==> config.mk <==
export PLATFORM = asap7
export DESIGN_NAME = bist_response_analyzer
export DESIGN_NICKNAME = d
export VERILOG_FILES = /design/src/rtl/bist_response_analyzer.sv
export SDC_FILE = /design/constraint.sdc
export NUM_CORES = 1
export LEC_CHECK = 0
export CAP_MARGIN = 40
export CORE_AREA = 1.5 1.5 9.8 11.7
export CORNER = WC
export DETAILED_ROUTE_END_ITERATION = 6
export DIE_AREA = 0 0 11.3 13.2
export DONT_BUFFER_PORTS = 1
export GPL_TIMING_DRIVEN = 0
export PLACE_DENSITY = 0.57
export SYNTH_ARGS = -nofsm -noshare
export SYNTH_HDL_FRONTEND = slang
export SYNTH_SLANG_ARGS = --single-unit
==> constraint.sdc <==
# times in ps, capacitances in fF
create_clock -name clk -period 410 [get_ports clk]
set_input_delay 82 -clock clk [delete_from_list [all_inputs] [get_ports clk]]
set_output_delay 82 -clock clk [all_outputs]
set_load 1 [all_outputs]
==> src/rtl/bist_response_analyzer.sv <==
// BIST response analyzer: compares memory read beats against the expected pattern during a
// test session and records a sticky fail flag, a saturating fail count and the first failure.
module bist_response_analyzer #(
    parameter int unsigned WIDTH      = 8,
    parameter int unsigned ADDR_WIDTH = 6,
    parameter int unsigned CNT_WIDTH  = 8
) (
    input  logic                  clk,
    input  logic                  rst,
    input  logic                  NbarT,
    input  logic                  start,
    input  logic [WIDTH-1:0]      mem_rdata,
    input  logic                  rd_valid,
    input  logic [WIDTH-1:0]      exp_data,
    input  logic [ADDR_WIDTH-1:0] rd_addr,
    input  logic                  last,
    output logic [WIDTH-1:0]      normal_out,
    output logic                  busy,
    output logic                  done,
    output logic                  fail,
    output logic [CNT_WIDTH-1:0]  fail_count,
    output logic [ADDR_WIDTH-1:0] first_fail_addr,
    output logic [WIDTH-1:0]      first_fail_syndrome
);

    typedef enum logic [1:0] {
        StIdle,
        StCompare,
        StDone
    } state_t;

    state_t                r_state;
    logic                  r_fail;
    logic [CNT_WIDTH-1:0]  r_fail_count;
    logic [ADDR_WIDTH-1:0] r_first_fail_addr;
    logic [WIDTH-1:0]      r_first_fail_syndrome;

    logic [WIDTH-1:0]      w_syndrome;
    logic                  w_mismatch;
    logic                  w_start_session;

    assign w_syndrome      = mem_rdata ^ exp_data;
    assign w_mismatch      = |w_syndrome;
    assign w_start_session = start && NbarT;

    assign normal_out = NbarT ? '0 : mem_rdata;

    always_ff @(posedge clk) begin
        if (rst) begin
            r_state               <= StIdle;
            r_fail                <= 1'b0;
            r_fail_count          <= '0;
            r_first_fail_addr     <= '0;
            r_first_fail_syndrome <= '0;
        end else begin
            unique case (r_state)
                StIdle: begin
                    if (w_start_session) begin
                        r_state               <= StCompare;
                        r_fail                <= 1'b0;
                        r_fail_count          <= '0;
                        r_first_fail_addr     <= '0;
                        r_first_fail_syndrome <= '0;
                    end
                end
                StCompare: begin
                    // Abort beats restart, and a restart discards any beat in the same cycle.
                    if (!NbarT) begin
                        r_state <= StIdle;
                    end else if (start) begin
                        r_state               <= StCompare;
                        r_fail                <= 1'b0;
                        r_fail_count          <= '0;
                        r_first_fail_addr     <= '0;
                        r_first_fail_syndrome <= '0;
                    end else if (rd_valid) begin
                        if (w_mismatch) begin
                            r_fail <= 1'b1;
                            if (r_fail_count != {CNT_WIDTH{1'b1}}) begin
                                r_fail_count <= r_fail_count + 1'b1;
                            end
                            if (!r_fail) begin
                                r_first_fail_addr     <= rd_addr;
                                r_first_fail_syndrome <= w_syndrome;
                            end
                        end
                        if (last) begin
                            r_state <= StDone;
                        end
                    end
                end
                StDone: begin
                    if (!NbarT) begin
                        r_state <= StIdle;
                    end else if (start) begin
                        r_state               <= StCompare;
                        r_fail                <= 1'b0;
                        r_fail_count          <= '0;
                        r_first_fail_addr     <= '0;
                        r_first_fail_syndrome <= '0;
                    end
                end
                default: begin
                    r_state <= StIdle;
                end
            endcase
        end
    end

    assign busy                = (r_state == StCompare);
    assign done                = (r_state == StDone);
    assign fail                = r_fail;
    assign fail_count          = r_fail_count;
    assign first_fail_addr     = r_first_fail_addr;
    assign first_fail_syndrome = r_first_fail_syndrome;

endmodule

### After elaboration in Yosys (flattened, before gate mapping)

Index checks and enable logic that the tools add are counted.

| cells by class | value |
|---|---|
| add/sub/neg operators | 1 |
| eq/ne operators | 14 |
| mux-type cells | 41 |
| bitwise logic cells | 1 |
| reduce and logical (&&, ||, !) cells | 8 |

Operators by type and width:

| kind | number |
|---|---|
| 8-bit two-way mux | 14 |
| 6-bit two-way mux | 8 |
| 8-bit one-hot mux with 3 select lines | 2 |
| 6-bit one-hot mux with 3 select lines | 1 |
| 8-bit AND reduction | 2 |
| 2-bit two-way mux | 7 |
| 3-bit != test (second input constant) | 3 |
| 8-bit by 1-bit adder with 8-bit output (second input constant) | 1 |
| 2-bit != test (second input constant) | 4 |
| 4-bit != test (second input constant) | 2 |
| 8-bit != test (second input constant) | 1 |
| 8-bit OR reduction | 1 |
| 8-bit XOR | 1 |
| 1-bit two-way mux | 7 |
| 7-bit AND reduction | 1 |
| 3-bit by 2-bit != test with 1-bit output (second input constant) | 2 |
| 2-bit one-hot mux with 3 select lines | 1 |
| 4-bit AND reduction | 1 |
| 1-bit one-hot mux with 3 select lines | 1 |
| 3-bit nonzero test | 1 |
| 2-bit by 1-bit equality test with 1-bit output (second input constant) | 1 |
| 2-bit equality test (second input constant) | 1 |
| 2-bit zero test | 1 |
| 1-bit logical AND | 1 |

| storage, ports and cells | value |
|---|---|
| register bits after elaboration | 25 |
| input port bits | 28 |
| output and inout bits | 33 |

### Logic depth before layout (Yosys ltp)

Gate-level depths: netlist (run 1).

| logic depth | value |
|---|---|
| depth after elaboration | 7 |
| mapped depth | 7 |
| gate-level depth less buffers | 5 |

### Worst setup path before layout (run 1)

OpenSTA, ideal clock, no wires.

| timing | value |
|---|---|
| path kind | reg2reg |
| start | reg r_fail_count[0] (netlist: fail_count[0]) |
| end | reg r_fail_count[1] (netlist: fail_count[1]) |
| library setup time | 8.2 ps |
| data arrival time | 420.6 ps |
| data required time | 401.8 ps |
| setup slack | -18.9 ps |
| stages on the path, launching flop included | 7 |
| path buffers | 1 |
| clock period less this slack | 428.9 ps |
| path through | DFFHQNx1 -> OR4x2 -> OR3x1 -> OR4x1 -> AND4x2 -> AO32x1 -> BUFx3 |

| on the way | value |
|---|---|
| longest elaborated chain between the ends | 7 |

Ends and longest elaborated chain:

| element | RTL line | source |
|---|---|---|
| from (decl) | 34 | `logic [CNT_WIDTH-1:0] r_fail_count;` |
| from (signal assigned) | 80 | `r_fail_count <= r_fail_count + 1'b1;` |
| 8-bit by 1-bit adder with 8-bit output | 80 |  |
| 8-bit two-way mux | 79 | `if (r_fail_count != {CNT_WIDTH{1'b1}}) begin` |
| 8-bit two-way mux | 77 | `if (w_mismatch) begin` |
| 8-bit two-way mux | 76 | `end else if (rd_valid) begin` |
| 8-bit two-way mux | 70 | `end else if (start) begin` |
| 8-bit two-way mux | 68 | `if (!NbarT) begin` |
| 8-bit one-hot mux with 3 select lines | 56 | `unique case (r_state)` |

Parallel ways exist; a longest one is shown, timed or not. The select of a mux whose other input is x is not followed.
A chain may end at the register's enable or synchronous reset.

### Final worst setup path (run 1)

| timing | value |
|---|---|
| start | reg r_state[0] |
| end | reg r_first_fail_syndrome[6] (netlist: first_fail_syndrome[6]) |

| on the way | value |
|---|---|
| longest elaborated chain between the ends | 3 |

Ends and longest elaborated chain:

| element | RTL line | source |
|---|---|---|
| from (decl) | 32 | `state_t r_state;` |
| from (signal assigned) | 50 | `r_state <= StIdle;` |
| from (signal assigned) | 59 | `r_state <= StCompare;` |
| from (signal assigned) | 69 | `r_state <= StIdle;` |
| 2-bit by 1-bit equality test with 1-bit output, or another cell as far along | 56 |  |
| 3-bit != test (no line), or another cell as far along | n/a |  |
| 8-bit AND reduction (no line) | n/a |  |
| to (signal assigned) | 84 | `r_first_fail_syndrome <= w_syndrome;` |
| to (decl) | 36 | `logic [WIDTH-1:0] r_first_fail_syndrome;` |

Parallel ways exist; a longest one is shown, timed or not.

==> results.md, run 1 <==
- Layout Cells excl Fill: 290
- Largest buffer count on any clock path: 2
- Peak per-stage delay on the critical path: 101 ps
- Ys Warns: 1
- Mapped cell area: 24.1 um2
- Cell chain of the critical path: BUFx3 > OR3x1 > BUFx6f > BUFx4f > OR3x1 > OR4x1 > OAI21x1
- Path type of the worst setup path: flop to flop
- DR vias: 1803
- Number of buffers inserted by port buffering: 0
- Weighted congestion reported at the end of routability-driven placement: 0.506
- Max rail drop VDD: 937 uV
- Total design power: 100 uW
- CP Capture Type: flop
- Worst setup startpoint: r_state[0]$_SDFFE_PP0P_
- Critical-path top delay cell: DFFHQNx1_ASAP7_75t_R
- Number of rows created at floorplan: 37
- Area overhead of the layout relative to synthesis: 12.7%
- Placed cell count: 282
- Inserted Diodes: 0
- Standard cell core area: 82.5 um2
- Max-cap violations: 0
- Routed wire per std cell: 1.97 um
- Floorplan die area: 149 um2
- Most frequent cell on the critical path: OR3x1_ASAP7_75t_R
- Chip width: 11.3 um
- CTS tree: built
- Final hold viol count: 0
- Adder-cell area share of the yosys netlist: 0%
- Final net count: 245
- Number of buffers inserted by hold repair at cts: 0
- Worst Skew: 4.47 ps
- End of the worst register-to-register path: first_fail_syndrome[6]$_SDFFE_PP0P_
- Clock net sink count: 25
- Number of buffers and inverters on the critical path: 3
- Number of distinct library cell variants in the gate-level netlist after synthesis: 31
- First-pass iteration count of the detailed router: 2
- First-pass GRT wire length: 897 um
- Yosys top cell by area: DFFHQNx1_ASAP7_75t_R
- Number of DRC violations after detailed routing: 0
- Clock insertion delay at the later pin of the skew report: 73 ps
- Kind of cell adding the most delay to the critical path: simple AND/OR/NAND/NOR gates
- Worst EP arrival: 465 ps
- Number of fillers in the final layout: 437
- Cells taking the most area after synthesis: DFFHQNx1_ASAP7_75t_R (30%), AND2x2_ASAP7_75t_R (6.9%), OAI21x1_ASAP7_75t_R (6.8%)
- R2R depth: 7
- Maximum number of pins on one net before global-route repair: 15
- Average cell area after synthesis: 0.116 um2
- Reg2Reg Launch Point: r_state[0]$_SDFFE_PP0P_
- RSZ-0062 raised after global routing: true
- Slew HR: 70.4%
- Power Density: 3690 mW/mm2
- Clock buffers created by TritonCTS: 3
- Clock H-tree levels: 1
- Drt total wl: 571 um
- Worst min-delay path category: input pin to flop
- Endpoints failing setup: 0
- Initial standard-cell utilization of the core: 29.2%
- Global-route congestion overflow total: 0
- Final Instance Area: 27.2 um2
- Transition time of the tightest slew-check pin: 94.8 ps
- Antenna Violating Nets Remaining: 0
- Final number of max-transition violations: 0
- Share of layout cells above drive strength 1: 38.4%
- Flop2flop setup slack: 4 ps
- Synthesized flop and latch total: 25
- Number of nets in the synthesized netlist: 236
- Instance area after placement: 26.3 um2
- Global router's overall resource usage: 4.65%
- Starting DRC count in detailed routing: 47
- Worst setup path endpoint: first_fail_syndrome[6]$_SDFFE_PP0P_
- Xor and xnor fraction of the mapped netlist area: 5.32%
- Height of the die: 13.2 um
- Final hold slack: 16.5 ps
- Vias per Instance: 6.22
- Compound-cell area share of the yosys netlist: 15.8%
- Worst EP required: 469 ps
- Synthesized instance count: 208
- Hpwl dp: 461 um
- Main combinational cell family by area after synthesis: simple AND/OR/NAND/NOR gates
- Outcome: finished clean
- Clock slew at the register clock pins of the worst setup and hold paths: 66 ps
- Final critical-path share of the clock period: 99.1%
- Critical Path Source Type: flop
- Share of the yosys chip area belonging to registers: 30.2%
- Static power due to leakage: 0.346 uW
- I/O pins: 61
- Via count of the first global-routing pass: 1782
- Simple-gate portion of the synthesized area: 36.9%
- Crit-path max FO: 10
- Cell at the root of the clock tree: BUFx2_ASAP7_75t_R
- Post-synth top area share: 30.2%
- Count of cell instances traversed by the critical path: 7
- Max frequency: 2460 MHz
- Post-layout minimum cycle time: 406 ps
state kept, by name, indices dropped and copies added (netlist names):
name and cells:
first_fail_syndrome 8, fail 1, first_fail_addr 6, r_state 2, fail_count 8
cells in the final DEF, fill, tap and decap left out, types with 5 or more instances in the layout:
cell,synthesis,routed
AND2x2_ASAP7_75t_R,19,19
AND3x1_ASAP7_75t_R,7,5
BUFx2_ASAP7_75t_R,8,16
BUFx3_ASAP7_75t_R,7,5
DFFHQNx1_ASAP7_75t_R,25,25
INVx1_ASAP7_75t_R,32,31
NAND2x1_ASAP7_75t_R,7,7
NOR2x1_ASAP7_75t_R,5,5
OAI21x1_ASAP7_75t_R,14,14
OR2x2_ASAP7_75t_R,14,14
OR3x1_ASAP7_75t_R,14,14
OR4x1_ASAP7_75t_R,13,13
OR5x1_ASAP7_75t_R,6,6
XNOR2x2_ASAP7_75t_R,8,8
worst reg2reg max path, stage delays in order (launching register included):
cell	delay (ps)
DFFHQNx1_ASAP7_75t_R	101
BUFx3_ASAP7_75t_R	40
OR3x1_ASAP7_75t_R	51
BUFx6f_ASAP7_75t_R	38
BUFx4f_ASAP7_75t_R	37
OR3x1_ASAP7_75t_R	46
OR4x1_ASAP7_75t_R	64
OAI21x1_ASAP7_75t_R	14
how the worst min path moves through the flow:
stage / startpoint / endpoint / slack, ps / cells past startpoint
after CTS: NbarT / r_state[1]$_SDFFE_PP0P_ / 14 / 2
after detailed placement: fail_count[7]$_SDFFE_PP0P_ / fail_count[7]$_SDFFE_PP0P_ / 84 / 1
final: NbarT / r_state[1]$_SDFFE_PP0P_ / 16 / 2
after global placement: fail_count[7]$_SDFFE_PP0P_ / fail_count[7]$_SDFFE_PP0P_ / 84 / 1
after global routing: NbarT / r_state[1]$_SDFFE_PP0P_ / 12 / 2
after floorplan: fail_count[7]$_SDFFE_PP0P_ / fail_count[7]$_SDFFE_PP0P_ / 81 / 1
kinds of logic (layout without fill, tap and decap cells):
logic type | after synthesis | in the layout
AOI/OAI and AO/OA | 32 | 32
and+or+nand+nor | 94 | 94
DFF | 25 | 25
buffers and inverters | 49 | 57
xor gates and xnor gates | 8 | 8
layer usage:
metal  up-vias  global-route usage (%)  part of all wire (%)  wire length (um)
M2         939                    8.97                    34               195
M3          97                    9.25                    47               269
M1         722                       -                     -                 -
M6           0                       0                     0                 0
M4          45                    1.87                   9.3                53
M5           0                    2.69                   9.3                53
M7           -                       0                     0                 0
Yosys cell counts:
library cell          number
AOI21x1_ASAP7_75t_R        1
BUFx2_ASAP7_75t_R          8
OA21x2_ASAP7_75t_R         4
NAND2x1_ASAP7_75t_R        7
INVx1_ASAP7_75t_R         32
AND4x2_ASAP7_75t_R         2
AO221x1_ASAP7_75t_R        1
OA211x2_ASAP7_75t_R        2
XNOR2x2_ASAP7_75t_R        8
OAI21x1_ASAP7_75t_R       14
AO21x1_ASAP7_75t_R         3
AO32x1_ASAP7_75t_R         4
OR5x2_ASAP7_75t_R          1
AND4x1_ASAP7_75t_R         1
NAND3x1_ASAP7_75t_R        1
OA31x2_ASAP7_75t_R         1
OR5x1_ASAP7_75t_R          6
OR2x2_ASAP7_75t_R         14
BUFx3_ASAP7_75t_R          7
OR3x1_ASAP7_75t_R         14
BUFx4f_ASAP7_75t_R         1
AOI211x1_ASAP7_75t_R       1
AND5x1_ASAP7_75t_R         2
NOR2x1_ASAP7_75t_R         5
OR4x2_ASAP7_75t_R          2
OR4x1_ASAP7_75t_R         13
AND2x2_ASAP7_75t_R        19
AO22x2_ASAP7_75t_R         1
DFFHQNx1_ASAP7_75t_R      25
BUFx6f_ASAP7_75t_R         1
AND3x1_ASAP7_75t_R         7
layout make-up:
class | instances | area (um2) | area share, %
Inverter | 32 | 1.41 | 5.20
Timing Repair Buffer | 9 | 0.671 | 2.47
Clock buffer | 4 | 0.292 | 1.07
Sequential cell | 25 | 7.29 | 26.8
Buffer | 12 | 1.20 | 4.39
Tap cell | 74 | 2.16 | 7.93
Multi-Input combinational cell | 134 | 14.2 | 52.1
per-stage QoR:
step	setup TNS (ps)	util, %	setup WS, ps
floorplan	-85.2	-	-17.4
global placement	-369	31.8	-43.0
detailed placement	-359	31.8	-39.8
CTS	-0.687	32.9	-0.498
global route	-11.7	33.0	-7.05
finish	0	33.0	3.61
timing repair:
action | 4_1_cts | 5_1_grt
gates resized for setup | 7 | 4
setup buffers | 7 | 2
setup endpoints to repair | 17 | 7
gates cloned | 0 | 0
pin swaps | 3 | 7
power breakdown:
part | switching, uW | internal (uW) | leakage, uW | total, uW
Sequential | 0.349 | 57.3 | 0.0631 | 57.7
Combinational | 9.12 | 8.14 | 0.279 | 17.5
Clock | 17.4 | 7.78 | 0.00377 | 25.2
Power figures use the tool's default switching activity.
==> inputs of run 2 (changes only) <==
Settings changed: PLACE_DENSITY 0.57 to 0.55, RECOVER_POWER set to 50.
Clock period 410 ps to 480 ps, I/O delays scaled along.
==> results.md, run 2 (synthesis gave the netlist of run 1 again) <==
- Outcome: finished clean
- Final number of max-transition violations: 0
- Flop2flop setup slack: 25 ps
- R2R depth: 6
- Weighted congestion reported at the end of routability-driven placement: 0.504
- I/O pins: 61
- Initial standard-cell utilization of the core: 29.2%
- Number of rows created at floorplan: 37
- Worst EP required: 568 ps
- Global router's overall resource usage: 4.60%
- Clock net sink count: 25
- Starting DRC count in detailed routing: 36
- Routed wire per std cell: 1.95 um
- Layout Cells excl Fill: 286
- First-pass iteration count of the detailed router: 4
- Most used cells in the layout excluding fill and tap cells: INVx1_ASAP7_75t_R (32), DFFHQNx1_ASAP7_75t_R (25), AND2x2_ASAP7_75t_R (19)
- Worst setup startpoint: fail_count[0]$_SDFFE_PP0P_
- Clock insertion delay at the later pin of the skew report: 75 ps
- Maximum number of pins on one net before global-route repair: 14
- Chip width: 11.3 um
- Post-CTS setup buffers: 0
- Endpoints failing setup: 0
- Reg2Reg Launch Point: fail_count[0]$_SDFFE_PP0P_
- Vias per Instance: 6.05
- Worst EP arrival: 542 ps
- Global-route congestion overflow total: 0
- Clock slew at the register clock pins of the worst setup and hold paths: 69 ps
- Path type of the worst setup path: flop to flop
- Inserted Diodes: 0
- Via count of the first global-routing pass: 1713
- Cell at the root of the clock tree: BUFx2_ASAP7_75t_R
- Max rail drop VDD: 782 uV
- End of the worst register-to-register path: fail_count[6]$_SDFFE_PP0P_
- Critical Path Source Type: flop
- RSZ-0062 raised after global routing: false
- CTS tree: built
- Final hold viol count: 0
- Number of cells traversed by the worst hold path: 2
- Final net count: 241
- Number of DRC violations after detailed routing: 0
- Largest buffer count on any clock path: 2
- Max frequency: 2200 MHz
- Post-layout minimum cycle time: 455 ps
- Area overhead of the layout relative to synthesis: 10.2%
- Static power due to leakage: 0.336 uW
- Share of layout cells above drive strength 1: 35.4%
- Standard cell core area: 82.5 um2
- Number of buffers inserted by hold repair at cts: 0
- Worst Skew: 8.55 ps
- Antenna Violating Nets Remaining: 0
- Hpwl dp: 459 um
- Crit-path max FO: 8
- Power Density: 3210 mW/mm2
- Max-cap violations: 0
- Final standard cell utilization of the core: 32.2%
- First-pass GRT wire length: 880 um
- CP Capture Type: flop
- Drt total wl: 559 um
- Worst hold endpoint: r_state[1]$_SDFFE_PP0P_
- Floorplan die area: 149 um2
- Most common cell after layout, fill and taps aside: INVx1_ASAP7_75t_R
- Slew HR: 68.7%
- Clock buffers created by TritonCTS: 3
- Worst min-delay path category: input pin to flop
- DR vias: 1731
- Setup tns final: 0 ps
- Placed cell count: 282
- Total design power: 85.3 uW
- Height of the die: 13.2 um
- Number of fillers in the final layout: 428
- Transition time of the tightest slew-check pin: 100 ps
- Final critical-path share of the clock period: 94.8%
- Clock H-tree levels: 1
- Number of buffers inserted by port buffering: 0
- Worst hold path startpoint: NbarT
- Post-cts sizing count: 0
run 2: cell count changes in the layout (fill, tap and decap cells not counted):
cell / change
BUFx2_ASAP7_75t_R: -4
AND3x1_ASAP7_75t_R: +2
AND3x2_ASAP7_75t_R: -2
BUFx3_ASAP7_75t_R: +2
BUFx6f_ASAP7_75t_R: -2
AND5x1_ASAP7_75t_R: +1
AND5x2_ASAP7_75t_R: -1
INVx1_ASAP7_75t_R: +1
INVx2_ASAP7_75t_R: -1
run 2: through the flow:
stage	area [um2]	setup slack [ps]	hold slack, ps
floorplan	24.1	51.1	80.5
global placement	26.3	24.3	83.6
detailed placement	26.3	27.9	84.4
CTS	26.6	25.0	27.3
global route	26.6	12.1	23.5
finish	26.6	25.0	30.8
run 2: how the worst max path moves through the flow:
stage	end	slack (ps)	cells past startpoint
6_report	fail_count[6]$_SDFFE_PP0P_	25	6
5_1_grt	fail_count[1]$_SDFFE_PP0P_	12	6
4_1_cts	fail_count[6]$_SDFFE_PP0P_	25	6
3_5_place_dp	fail_count[6]$_SDFFE_PP0P_	28	6
3_3_place_gp	fail_count[6]$_SDFFE_PP0P_	24	6
2_1_floorplan	fail_count[1]$_SDFFE_PP0P_	51	6
run 2: power by group:
part	switching [uW]	total (uW)	leakage (uW)	internal (uW)
registers	0.354	49.3	0.0631	48.9
clock network	14.8	21.4	0.00377	6.64
logic	7.61	14.6	0.269	6.70
run 2: cell type report:
cell class              count  area [um2]  area share, %
well taps                  74        2.16           8.12
plain buffers              17        1.46           5.49
multi-input cells         134        14.0           52.6
clock buffers               4       0.292           1.10
inverters                  32        1.40           5.27
flip-flops and latches     25        7.29           27.4
run 2: per-layer routing:
metal / wire length [um] / GRT usage, %
M3: 253 / 8.89
M4: 53 / 1.87
M2: 195 / 8.94
M6: 0 / 0
M5: 57 / 2.90
M7: 0 / 0
run 2: worst max-delay path: stages (launching register included):
cell	delay (ps)
DFFHQNx1_ASAP7_75t_R	127
OR4x2_ASAP7_75t_R	89
OR3x1_ASAP7_75t_R	61
OR4x1_ASAP7_75t_R	72
AND4x2_ASAP7_75t_R	43
AO32x1_ASAP7_75t_R	48
BUFx3_ASAP7_75t_R	27
==> inputs of run 3 (changes only) <==
Settings changed: CELL_PAD_IN_SITES_DETAIL_PLACEMENT set to 1, CELL_PAD_IN_SITES_GLOBAL_PLACEMENT set to 2, PLACE_DENSITY 0.55 to 0.76, SKIP_LAST_GASP set to 1.
==> results.md, run 3 (synthesis gave the netlist of run 1 again) <==
- First-pass GRT wire length: 926 um
- Outcome: finished clean
- R2R depth: 6
- Final hold viol count: 0
- Routed wire per std cell: 2.02 um
- Standard cell core area: 82.5 um2
- Cell at the root of the clock tree: BUFx2_ASAP7_75t_R
- GR M2 Demand/Resource: 9.21%
- Grt M4 use: 1.67%
- Largest buffer count on any clock path: 2
- Starting DRC count in detailed routing: 7
- Final number of max-transition violations: 0
- Worst EP arrival: 544 ps
- Area overhead of the layout relative to synthesis: 10.2%
- Post-CTS setup buffers: 0
- Clock network fraction of design power: 25.2%
- M3 layer usage reported by global route: 10.0%
- Share of layout cells above drive strength 1: 35.4%
- Switching power of the nets: 22.8 uW
- Weighted congestion reported at the end of routability-driven placement: 0.508
- Global router's overall resource usage: 4.80%
- I/O pins: 61
- CTS tree: built
- Worst Skew: 5.87 ps
- Final hold slack: 28.8 ps
- Critical Path Source Type: flop
- Hpwl dp: 484 um
- Register share of total power: 57.7%
- RSZ-0062 raised after global routing: false
- Final critical-path share of the clock period: 95.3%
- Setup tns final: 0 ps
- Vias per Instance: 6.17
- Static power due to leakage: 0.336 uW
- Worst EP required: 567 ps
- Area occupied by multi-input gates: 14.0 um2
- Inserted Diodes: 0
- Most Used Layer, Global Route: M3
- Internal power: 62.2 uW
- Floorplan die area: 149 um2
- Clock buffers created by TritonCTS: 3
- Logic gate share of total power: 17.0%
- Clock net sink count: 25
- Sequential standard cell area: 7.29 um2
- Clock slew at the register clock pins of the worst setup and hold paths: 68 ps
- Drt total wl: 578 um
- Height of the die: 13.2 um
- Number of cells traversed by the worst hold path: 2
- Power Density: 3210 mW/mm2
- Most common cell after layout, fill and taps aside: INVx1_ASAP7_75t_R
- Crit-path max FO: 8
- Chip width: 11.3 um
- Number of fillers in the final layout: 509
- Maximum number of pins on one net before global-route repair: 14
- Number of DRC violations after detailed routing: 0
- Via count of the first global-routing pass: 1752
- Max rail drop VDD: 736 uV
- Antenna Violating Nets Remaining: 0
- Slew HR: 69.8%
- Worst min-delay path category: input pin to flop
- Number of rows created at floorplan: 37
- Max frequency: 2190 MHz
- Global-route congestion overflow total: 0
- Clock H-tree levels: 1
- DR vias: 1766
- Final net count: 241
- Endpoints failing setup: 0
- Final standard cell utilization of the core: 32.2%
- Number of buffers inserted by port buffering: 0
- First-pass iteration count of the detailed router: 2
- Max-cap violations: 0
- Number of buffers inserted by hold repair at cts: 0
- Placed cell count: 282
- Switching Share: 26.7%
- Transition time of the tightest slew-check pin: 96.7 ps
- Clock insertion delay at the later pin of the skew report: 74 ps
- Post-layout minimum cycle time: 458 ps
- Post-cts sizing count: 0
- Most used cells in the layout excluding fill and tap cells: INVx1_ASAP7_75t_R (32), DFFHQNx1_ASAP7_75t_R (25), AND2x2_ASAP7_75t_R (19)
- CP Capture Type: flop
- Layout Cells excl Fill: 286
- Path type of the worst setup path: flop to flop
- Initial standard-cell utilization of the core: 29.2%
-- run 3: worst max-delay path, cell delays in order (launching register included) --
cell,delay [ps]
DFFHQNx1_ASAP7_75t_R,127
OR4x2_ASAP7_75t_R,90
OR3x1_ASAP7_75t_R,61
OR4x1_ASAP7_75t_R,71
AND4x2_ASAP7_75t_R,43
AO32x1_ASAP7_75t_R,48
BUFx3_ASAP7_75t_R,27
-- run 3: area by class of cell --
type	instances	share of cell area (%)
inverters	32	5.27
flip-flops and latches	25	27.4
well taps	74	8.12
clock buffers	4	1.10
multi-input cells	134	52.6
plain buffers	17	5.49
-- run 3: power by group through the flow --
| stage | Clock (uW) | Sequential (uW) | Combinational, uW |
|---|---|---|---|
| floorplan | 0 | 51.3 | 12.9 |
| detailed placement | 0 | 51.4 | 14.8 |
| global placement | 0 | 51.4 | 14.8 |
| finish | 21.5 | 49.3 | 14.5 |
| CTS | 22.2 | 49.3 | 14.8 |
| global route | 23.5 | 49.4 | 15.6 |
-- run 3: final timing paths --
kind | startpoint | endpoint | slack [ps]
worst max-delay path | fail_count[0]$_SDFFE_PP0P_ | fail_count[1]$_SDFFE_PP0P_ | 22
worst min-delay path | NbarT | r_state[1]$_SDFFE_PP0P_ | 29
worst max register to register | fail_count[0]$_SDFFE_PP0P_ | fail_count[1]$_SDFFE_PP0P_ | 22
worst min register to register | fail_count[7]$_SDFFE_PP0P_ | fail_count[7]$_SDFFE_PP0P_ | 83
-- run 3: per-stage QoR --
stage / total power [uW] / area [um2] / worst slack, ps
floorplan: 64.3 / 24.1 / 51.1
detailed placement: 66.2 / 26.3 / 20.8
CTS: 86.3 / 26.6 / 18.6
global placement: 66.1 / 26.3 / 21.4
finish: 85.4 / 26.6 / 22.4
global route: 88.5 / 26.6 / 7.36
-- run 3: metal layers --
| metal | share of wire (%) | routed length [um] |
|---|---|---|
| M2 | 35 | 202 |
| M3 | 49 | 282 |
| M4 | 8.0 | 46 |
| M5 | 8.1 | 47 |
| M6 | 0 | 0 |
| M7 | 0 | 0 |
